--- src/rtl/mem_arbiter_pkg.sv ---
// rtl/mem_arbiter_pkg.sv - shared bus widths, op codes and arbiter encodings
package mem_arbiter_pkg;

    localparam int DATA_BUS = 16;
    localparam int ADDR_BUS = 18;

    localparam logic OP_RD = 1'b0;
    localparam logic OP_WR = 1'b1;

    typedef enum logic [1:0] {
        ARB_IDLE  = 2'd0,
        ARB_ISSUE = 2'd1,
        ARB_WAIT  = 2'd2,
        ARB_CAPT  = 2'd3
    } arb_state_t;

    typedef enum logic [1:0] {
        GNT_NONE = 2'd0,
        GNT_IF   = 2'd1,
        GNT_MEM  = 2'd2
    } grant_t;

endpackage

--- src/rtl/mem_arbiter.sv ---
// rtl/mem_arbiter.sv - two-port IF/MEM arbiter sequencing the SRAM driver protocol
module mem_arbiter
    import mem_arbiter_pkg::*;
#(
    parameter int DATA_W = DATA_BUS,
    parameter int ADDR_W = ADDR_BUS
) (
    input  logic              clk_50MHz,
    input  logic              rst,
    input  logic              if_req,
    input  logic [ADDR_W-1:0] if_addr,
    output logic [DATA_W-1:0] if_rdata,
    output logic              if_done,
    input  logic              mem_req,
    input  logic              mem_we,
    input  logic [ADDR_W-1:0] mem_addr,
    input  logic [DATA_W-1:0] mem_wdata,
    output logic [DATA_W-1:0] mem_rdata,
    output logic              mem_done,
    output logic              busy,
    output logic              drv_en,
    output logic              drv_op,
    output logic [ADDR_W-1:0] drv_addr,
    output logic [DATA_W-1:0] drv_wdata,
    input  logic [DATA_W-1:0] drv_rdata
);

    arb_state_t state, next_state;
    grant_t     grant;
    logic       accept_mem;
    logic       accept_if;

    always_ff @(posedge clk_50MHz) begin
        if (rst) begin
            state <= ARB_IDLE;
        end else begin
            state <= next_state;
        end
    end

    // MEM wins any tie; IF is only looked at when mem_req is low.
    always_comb begin
        next_state = state;
        accept_mem = 1'b0;
        accept_if  = 1'b0;
        case (state)
            ARB_IDLE: begin
                if (mem_req) begin
                    accept_mem = 1'b1;
                    next_state = ARB_ISSUE;
                end else if (if_req) begin
                    accept_if  = 1'b1;
                    next_state = ARB_ISSUE;
                end
            end
            ARB_ISSUE: next_state = ARB_WAIT;
            ARB_WAIT:  next_state = ARB_CAPT;
            ARB_CAPT:  next_state = ARB_IDLE;
            default:   next_state = ARB_IDLE;
        endcase
    end

    assign busy = (state != ARB_IDLE);

    // Driver-side fields load only on accept so the bus stays stable through IDLE.
    always_ff @(posedge clk_50MHz) begin
        if (rst) begin
            grant     <= GNT_NONE;
            drv_en    <= 1'b0;
            drv_op    <= OP_RD;
            drv_addr  <= '0;
            drv_wdata <= '0;
            if_rdata  <= '0;
            mem_rdata <= '0;
            if_done   <= 1'b0;
            mem_done  <= 1'b0;
        end else begin
            drv_en   <= (next_state == ARB_ISSUE);
            if_done  <= 1'b0;
            mem_done <= 1'b0;
            if (accept_mem) begin
                grant     <= GNT_MEM;
                drv_op    <= mem_we;
                drv_addr  <= mem_addr;
                drv_wdata <= mem_wdata;
            end else if (accept_if) begin
                grant    <= GNT_IF;
                drv_op   <= OP_RD;
                drv_addr <= if_addr;
            end
            if (state == ARB_CAPT) begin
                grant <= GNT_NONE;
                case (grant)
                    GNT_IF: begin
                        if_rdata <= drv_rdata;
                        if_done  <= 1'b1;
                    end
                    GNT_MEM: begin
                        if (drv_op == OP_RD) begin
                            mem_rdata <= drv_rdata;
                        end
                        mem_done <= 1'b1;
                    end
                    default: ;
                endcase
            end
        end
    end

endmodule

--- config.mk ---
export PLATFORM = asap7
export DESIGN_NAME = mem_arbiter
export DESIGN_NICKNAME = d
export VERILOG_FILES = /design/src/rtl/mem_arbiter_pkg.sv /design/src/rtl/mem_arbiter.sv
export SDC_FILE = /design/constraint.sdc
export NUM_CORES = 1
export LEC_CHECK = 0
export CAP_MARGIN = 20
export CELL_PAD_IN_SITES_DETAIL_PLACEMENT = 1
export CELL_PAD_IN_SITES_GLOBAL_PLACEMENT = 2
export CORE_MARGIN = 1
export CORE_UTILIZATION = 41
export CORNER = WC
export DETAILED_ROUTE_END_ITERATION = 7
export DONT_BUFFER_PORTS = 1
export PLACE_DENSITY_LB_ADDON = 0.1
export SLEW_MARGIN = 30
export SYNTH_ARGS = -nofsm -noshare
export SYNTH_HDL_FRONTEND = slang
export SYNTH_SLANG_ARGS = --single-unit
--- constraint.sdc ---
# times in ps, capacitances in fF
create_clock -name clk_50MHz -period 520 [get_ports clk_50MHz]
set_input_delay 0 -clock clk_50MHz [delete_from_list [all_inputs] [get_ports clk_50MHz]]
set_output_delay 0 -clock clk_50MHz [all_outputs]
set_load 0.5 [all_outputs]
==> qor.yml, run 1 <==
status: "complete, no violations"
hold_path_depth: 3
ir_drop_mv: 2.91
wl_m2_um: 452
postCtsHoldBufs: 103
rr_endpoint: "drv_addr[0]"
crit_family: "buffers and inverters"
diodes: 0
ys_warn_count: 1
seqCellArea_um2: 21.6
synth_area_um2: 52.3
core_um2: 124
worstPathArrival_ps: 508
fmax_mhz: 2300
rows: 41
first_global_vias: 3734
synth_compound_area_share_pct: 25.3
grt_setup_unrepaired: "no"
wirelength_um: 1200
ys_seq_elements: 74
relSlewSlack_pct: 35.9
dp.final_hpwl_um: 718
wl_m4_um: 125
root_buffer: "BUFx4"
fillers: 941
ys_seq_area_share_pct: 41.3
grt_pass1_wl_um: 1760
syn_avg_cell_area_um2: 0.123
cts_resized: 0
cts_setup_buffers: 0
worstSetupStartpoint: "state[0]"
tightest_slew_ps: 205
gr-total-overflow: 0
crit_type: "reg -> reg"
wl_m3_um: 543
final_hold_viol_count: 0
finalSetupViolCount: 0
top_layer: "M5"
cap_violations: 0
period_share_pct: 83.8
clkSinkCount: 74
ctsHtreeMaxLevel: 3
ant_nets: 0
wl_per_cell_um: 1.91
multi_input_comb_area_um2: 19.3
synth_comb_area_leader: "compound AO/OA/AOI/OAI gates"
grt_util_all_layers_pct: 7.81
cpMaxStageDelayCell: "BUFx2"
syn_to_final_growth_pct: 18.1
die_h_um: 13.3
grt_max_degree: 46
hold_path.class: "in -> reg"
synth_fa_ha_area_share_pct: 0
start_kind: "flop"
max_stage_delay_ps: 94
drive_gt1_share_pct: 55.0
powerDensity_mw_per_mm2: 5820
initial_core_util_pct: 42.0
fin_cells: 629
rrSetupSlack_ps: 84
synth_xor_area_share_pct: 0.307
yosysUniqueCellTypes: 20
hold_slack_ps: 4.32
required_ps: 592
gp_congestion: 0.515
io_pins: 144
drv_slew: 0
nNetsFinal: 617
cts_buffers: 9
worstSetupPathDepth: 7
critPathCapture: "drv_addr[0]"
via_per_inst: 6.20
reg2reg_depth: 7
path_cells: "AND2x2, BUFx2, AND3x1, AO21x1, BUFx2, OA21x2, BUFx2"
remaining_drc_errors: 0
cts.path.max_buffers: 2
timing.rr.start: "state[0]"
crit_path_max_fanout: 21
synth_cells: 425
skew_ps: 4.35
clk_pin_slew_ps: 32
dieArea_um2: 177
p_leak_nw: 795
tns_ps: 0
first_pass_iters: 3
worstSetupEndpointType: "flop"
synth.net_count: 498
die_w_um: 13.3
clock_latency_ps: 90
crit_buf_inv: 3
dp.cells: 436
yosys.area_share.simple_pct: 11.3
cts_tree: "done"
drt_iter0_drc: 60
fin_crit_ps: 436
crit_top_cell: "BUFx2"
min-delay-start: "if_req"
via_count: 3901
port_buffers: 0
[cells in the final DEF, fill, tap and decap left out, types with 6 or more instances in the layout]
master and n:
BUFx2 187, INVx1 77, DFFHQNx1 74, OA211x2 48, OA21x2 41, AO21x1 35, NAND2x1 33, AND3x1 19
BUFx4 9, AND2x2 6
[synth_stat cells]
| master | count | area share (%) |
|---|---|---|
| AND2x2 | 6 | 1.0 |
| AND3x1 | 19 | 3.2 |
| AO21x1 | 35 | 5.9 |
| AO32x1 | 2 | 0.45 |
| BUFx12f | 3 | 1.5 |
| BUFx2 | 40 | 5.6 |
| BUFx3 | 15 | 2.5 |
| BUFx6f | 20 | 5.6 |
| DFFHQNx1 | 74 | 41 |
| INVx1 | 78 | 6.5 |
| INVx2 | 1 | 0.11 |
| NAND2x1 | 33 | 5.5 |
| NOR2x1 | 4 | 0.67 |
| OA211x2 | 48 | 11 |
| OA21x2 | 41 | 8.0 |
| OAI21x1 | 1 | 0.22 |
| OR4x2 | 1 | 0.22 |
| OR5x1 | 1 | 0.22 |
| OR5x2 | 2 | 0.50 |
| XOR2x2 | 1 | 0.31 |
[stage by stage]
step / worst slack, ps / instance area (um2) / utilization [%] / total power [W]
5_1_grt: 63.2 / 61.7 / 49.6 / 0.000374
3_5_place_dp: 126 / 47.3 / 38.1 / 0.000257
4_1_cts: 96.3 / 56.1 / 45.2 / 0.000343
6_report: 84.4 / 61.7 / 49.6 / 0.000359
3_3_place_gp: 131 / 47.3 / 38.1 / 0.000257
2_1_floorplan: 158 / 52.3 / - / 0.000262
[cells by family (layout without fill, tap and decap cells)]
group | Yosys count | in the layout
buf+inv | 157 | 279
compound gates | 127 | 127
flops | 74 | 74
simple gates | 66 | 66
xor+xnor | 1 | 1
[worst min-delay path by stage]
stage / endpoint
finish: drv_addr[15]
global route: drv_wdata[2]
CTS: drv_addr[9]
detailed placement: state[0]
global placement: state[0]
floorplan: state[0]
[registers in the layout, summed over array words and instances (netlist names)]
signal     count
drv_addr      18
drv_en         1
drv_op         1
drv_wdata     16
grant          2
if_done        1
if_rdata      16
mem_done       1
mem_rdata     16
state          2
[worst reg2reg max path: stages (launching register included)]
cell	delay, ps
DFFHQNx1	84
AND2x2	82
BUFx2	95
AND3x1	54
AO21x1	25
BUFx2	26
OA21x2	28
BUFx2	25
[final cells by class]
class | count | share of cell area, %
sequential | 74 | 35.0
multi-input combinational | 194 | 31.2
timing repair buffer | 186 | 22.1
inverter | 79 | 5.65
tap | 82 | 3.88
clock buffer | 14 | 2.15
[power breakdown]
part / total [W] / leakage (nW) / switching [W] / internal, W
clock: 0.0000739 / 20.5 / 0.0000410 / 0.0000329
combinational: 0.000120 / 577 / 0.0000523 / 0.0000672
sequential: 0.000165 / 198 / 0.00000530 / 0.000159
[metal layers]
metal  up-vias  global-route usage [%]
M5           0                    3.90
M1        1566                       -
M6           0                       0
M4          83                    4.16
M7           -                       0
M2        2009                    16.1
M3         243                    14.6
Power figures use the tool's default switching activity.
==> run 2: changes to the inputs <==
- CORE_UTILIZATION: 41 -> 34
- clock period: 520 -> 380 ps (I/O delays scaled with it)
==> qor.yml, run 2 (synthesis gave the netlist of run 1 again) <==
status: "finished with violations"
violations: "negative hold slack"
crit_type: "reg -> reg"
cts_resized: 0
relSlewSlack_pct: 45.6
io_pins: 144
cts.path.max_buffers: 2
nNetsFinal: 625
drive_gt1_share_pct: 55.8
multi_input_comb_area_um2: 19.3
powerDensity_mw_per_mm2: 8260
cpMaxStageDelayCell: "DFFHQNx1"
power_w: 0.000524
p_leak_nw: 804
largest_reg_flops: 18
fin_util_pct: 42.2
ant_nets: 0
worst_slack_ps: 10.0
crit_top_cell: "BUFx2"
rrSetupSlack_ps: 10
reg2reg_depth: 6
layout_common_cells: "188 x BUFx2, 77 x INVx1, 74 x DFFHQNx1"
fillers: 1017
crit_buf_inv: 2
clock_latency_ps: 92
crit_family: "simple AND/OR/NAND/NOR gates"
first_pass_iters: 4
path_cells: "AND2x2, BUFx2, AND3x1, AO21x1, BUFx2, OA21x2"
cts_tree: "done"
remaining_drc_errors: 0
crit_path_max_fanout: 11
finalSetupViolCount: 0
hold_path_depth: 2
seqCellArea_um2: 21.6
timing.rr.start: "state[0]"
gr-total-overflow: 0
worstSetupPathDepth: 6
die_w_um: 14.4
wl_per_cell_um: 1.99
regMostFlops: "drv_addr"
via_count: 4066
rows: 45
wl_m2_um: 490
fin_crit_ps: 370
ir_drop_mv: 1.90
final_hold_viol_count: 31
drv_slew: 0
first_global_vias: 3801
top_layer: "M5"
grt_max_degree: 41
layout_commonest_cell: "BUFx2"
start_kind: "flop"
wl_m3_um: 592
initial_core_util_pct: 34.8
hold_slack_ps: -40.1
worstSetupEndpointType: "flop"
cts_buffers: 9
grt_pass1_wl_um: 1860
core_um2: 150
dieArea_um2: 207
grt_util_all_layers_pct: 7.08
rr_endpoint: "drv_addr[14]"
diodes: 0
syn_to_final_growth_pct: 21.4
worstPathArrival_ps: 444
fmax_mhz: 2700
skew_ps: 5.43
dp.final_hpwl_um: 784
root_buffer: "BUFx4"
required_ps: 454
post-place-ws_ps: 17.8
critPathCapture: "drv_addr[14]"
drt_iter0_drc: 69
cap_violations: 0
clkSinkCount: 74
wl_m4_um: 110
port_buffers: 0
via_per_inst: 6.28
wirelength_um: 1290
worstSetupStartpoint: "state[0]"
period_share_pct: 97.4
ctsHtreeMaxLevel: 3
tightest_slew_ps: 174
die_h_um: 14.4
max_stage_delay_ps: 104
gp_congestion: 0.520
hold_path.class: "in -> reg"
clk_pin_slew_ps: 38
==> run 2: worst min path at each step <==
stage | startpoint | endpoint | slack [ps]
after floorplan | rst | state[0] | -5
after global placement | rst | state[0] | -4
after global routing | mem_req | drv_wdata[2] | -48
final | mem_req | drv_wdata[13] | -40
after CTS | if_addr[4] | drv_addr[4] | -60
after detailed placement | rst | state[0] | -4
==> run 2: where the power goes <==
group	leakage [nW]	internal, W	total (W)	switching, W
sequential	198	0.000218	0.000226	0.00000844
combinational	570	0.0000867	0.000157	0.0000699
clock	36.8	0.0000754	0.000141	0.0000653
total	804	0.000380	0.000524	0.000144
==> run 2: through the flow <==
stage | TNS (ps) | hold slack, ps | instances | area (um2)
final | 0 | -40.1 | 647 | 63.4
after global routing | -0.945 | -47.9 | 647 | 63.4
after CTS | 0 | -60.0 | 566 | 57.5
after detailed placement | 0 | -3.73 | 448 | 48.0
after global placement | 0 | -3.54 | 448 | 48.0
after floorplan | 0 | -5.13 | 425 | 52.3
==> run 2: what timing repair did <==
item,4_1_cts,5_1_grt
hold buffers,102,79
setup buffers,0,2
setup endpoints to repair,0,4
hold endpoints to repair,73,40
==> run 2: layout make-up <==
cell class,instances,area share (%)
tap,90,4.14
sequential,74,34.0
multi-input combinational,194,30.4
inverter,79,5.49
clock inverter,2,0.230
clock buffer,14,3.01
timing repair buffer,194,22.7
==> run 2: per-layer routing <==
| layer | up-vias | GRT usage (%) |
|---|---|---|
| M1 | 1584 | - |
| M2 | 2131 | 14.3 |
| M3 | 258 | 13.4 |
| M4 | 93 | 2.96 |
| M5 | 0 | 4.26 |
| M6 | 0 | 0 |
| M7 | - | 0 |
==> run 3: changes to the inputs <==
- HOLD_SLACK_MARGIN: unset -> 6.0
==> qor.yml, run 3 (synthesis gave the netlist of run 1 again) <==
status: "finished with violations"
violations: "negative hold slack"
cts.path.max_buffers: 2
wl_per_cell_um: 1.99
cpMaxStageDelayCell: "DFFHQNx1"
wirelength_um: 1360
final_hold_viol_count: 17
powerDensity_mw_per_mm2: 7880
hold_path.class: "in -> reg"
cts_tree: "done"
cts_buffers: 9
timing.rr.start: "state[1]"
required_ps: 455
fin_cells: 685
rr_endpoint: "drv_wdata[1]"
core_um2: 150
tightest_slew_ps: 227
first_pass_iters: 3
rows: 45
ir_drop_mv: 1.86
clkSinkCount: 74
gr-total-overflow: 0
start_kind: "flop"
root_buffer: "BUFx4"
reg2reg_depth: 5
fin_crit_ps: 371
crit_family: "flip-flops"
diodes: 0
port_buffers: 0
crit_path_max_fanout: 34
dp.cells: 448
cap_violations: 0
use_m4_pct: 2.92
worstSetupEndpointType: "flop"
drv_slew: 0
dieArea_um2: 207
gp_congestion: 0.520
tns_ps: 0
period_share_pct: 97.6
worst_slack_ps: 9.18
relSlewSlack_pct: 28.9
grt_max_degree: 41
syn_to_final_growth_pct: 26.9
first_global_vias: 3825
seqCellArea_um2: 21.6
fmax_mhz: 2700
rrSetupSlack_ps: 9
ant_nets: 0
hold_path_depth: 4
nNetsFinal: 663
drt_iter0_drc: 69
m3_usage_pct: 13.5
grt_util_all_layers_pct: 7.10
fillers: 1041
initial_core_util_pct: 34.8
largest_reg_flops: 18
multi_input_comb_area_um2: 19.3
layout_common_cells: "225 x BUFx2, 77 x INVx1, 74 x DFFHQNx1"
remaining_drc_errors: 0
grt_pass1_wl_um: 1870
post-place-ws_ps: 17.8
via_per_inst: 6.16
die_h_um: 14.4
grt-busiest-layer: "M2"
regMostFlops: "drv_addr"
max_stage_delay_ps: 108
layout_commonest_cell: "BUFx2"
drive_gt1_share_pct: 58.7
die_w_um: 14.4
hold_slack_ps: -12.8
clk_pin_slew_ps: 37
use_m2_pct: 14.3
path_cells: "AND2x2, NAND2x1, BUFx6f, OA211x2, BUFx2"
clock_latency_ps: 91
dp.final_hpwl_um: 784
finalSetupViolCount: 0
io_pins: 144
ctsHtreeMaxLevel: 3
whs_endpoint: "drv_addr[15]"
via_count: 4220
crit_buf_inv: 2
crit_type: "reg -> reg"
skew_ps: 5.16
min-delay-start: "mem_addr[15]"
p_leak_nw: 839
worstPathArrival_ps: 446
## run 3: stage by stage
step / area, um2 / utilization (%) / total power [W] / hold WS, ps
after floorplan: 52.3 / - / 0.000359 / -5.13
final: 66.3 / 44.1 / 0.000523 / -12.8
after global routing: 66.3 / 44.1 / 0.000542 / -20.3
after CTS: 57.7 / 38.4 / 0.000508 / -56.3
after global placement: 48.0 / 32.0 / 0.000355 / -3.54
after detailed placement: 48.0 / 32.0 / 0.000356 / -3.73
## run 3: worst max-delay path by stage
stage / from / depth (start not counted) / slack (ps) / to
final: state[1] / 5 / 9 / drv_wdata[1]
after global routing: state[1] / 6 / -3 / drv_addr[13]
after CTS: grant[0] / 6 / 9 / mem_rdata[14]
after detailed placement: state[0] / 5 / 18 / drv_addr[0]
after global placement: state[1] / 5 / 22 / drv_addr[0]
after floorplan: state[0] / 7 / 18 / mem_rdata[10]
## run 3: final cells by class
type,count,share of cell area [%]
tap,90,3.96
clock inverter,2,0.220
clock buffer,14,2.88
inverter,79,5.25
sequential,74,32.5
multi-input combinational,194,29.1
timing repair buffer,232,26.1
## run 3: power breakdown
group          leakage (nW)  internal [W]  switching, W
clock                  36.8     0.0000754     0.0000649
combinational           605     0.0000844     0.0000712
sequential              198      0.000218    0.00000849
## run 3: routing by layer
layer	routed length (um)	part of all wire (%)
M2	494	36
M3	659	48
M6	0	0
M4	108	7.9
M7	0	0
M5	98	7.2
## run 3: what timing repair did
action / 4_1_cts / 5_1_grt
endpoints found under the hold margin: 73 / 53
gates resized for setup: 0 / 2
hold buffers: 104 / 115
endpoints found under the setup margin: 0 / 4
setup buffers: 0 / 2
## run 3: worst reg2reg max path, delay by kind of cell (launching register included)
family                 cells  stage delay, ps
buffers and inverters      2              83
flip-flops                 1             108
AND/OR/NAND/NOR            2              93
AO/OA/AOI/OAI              1              72
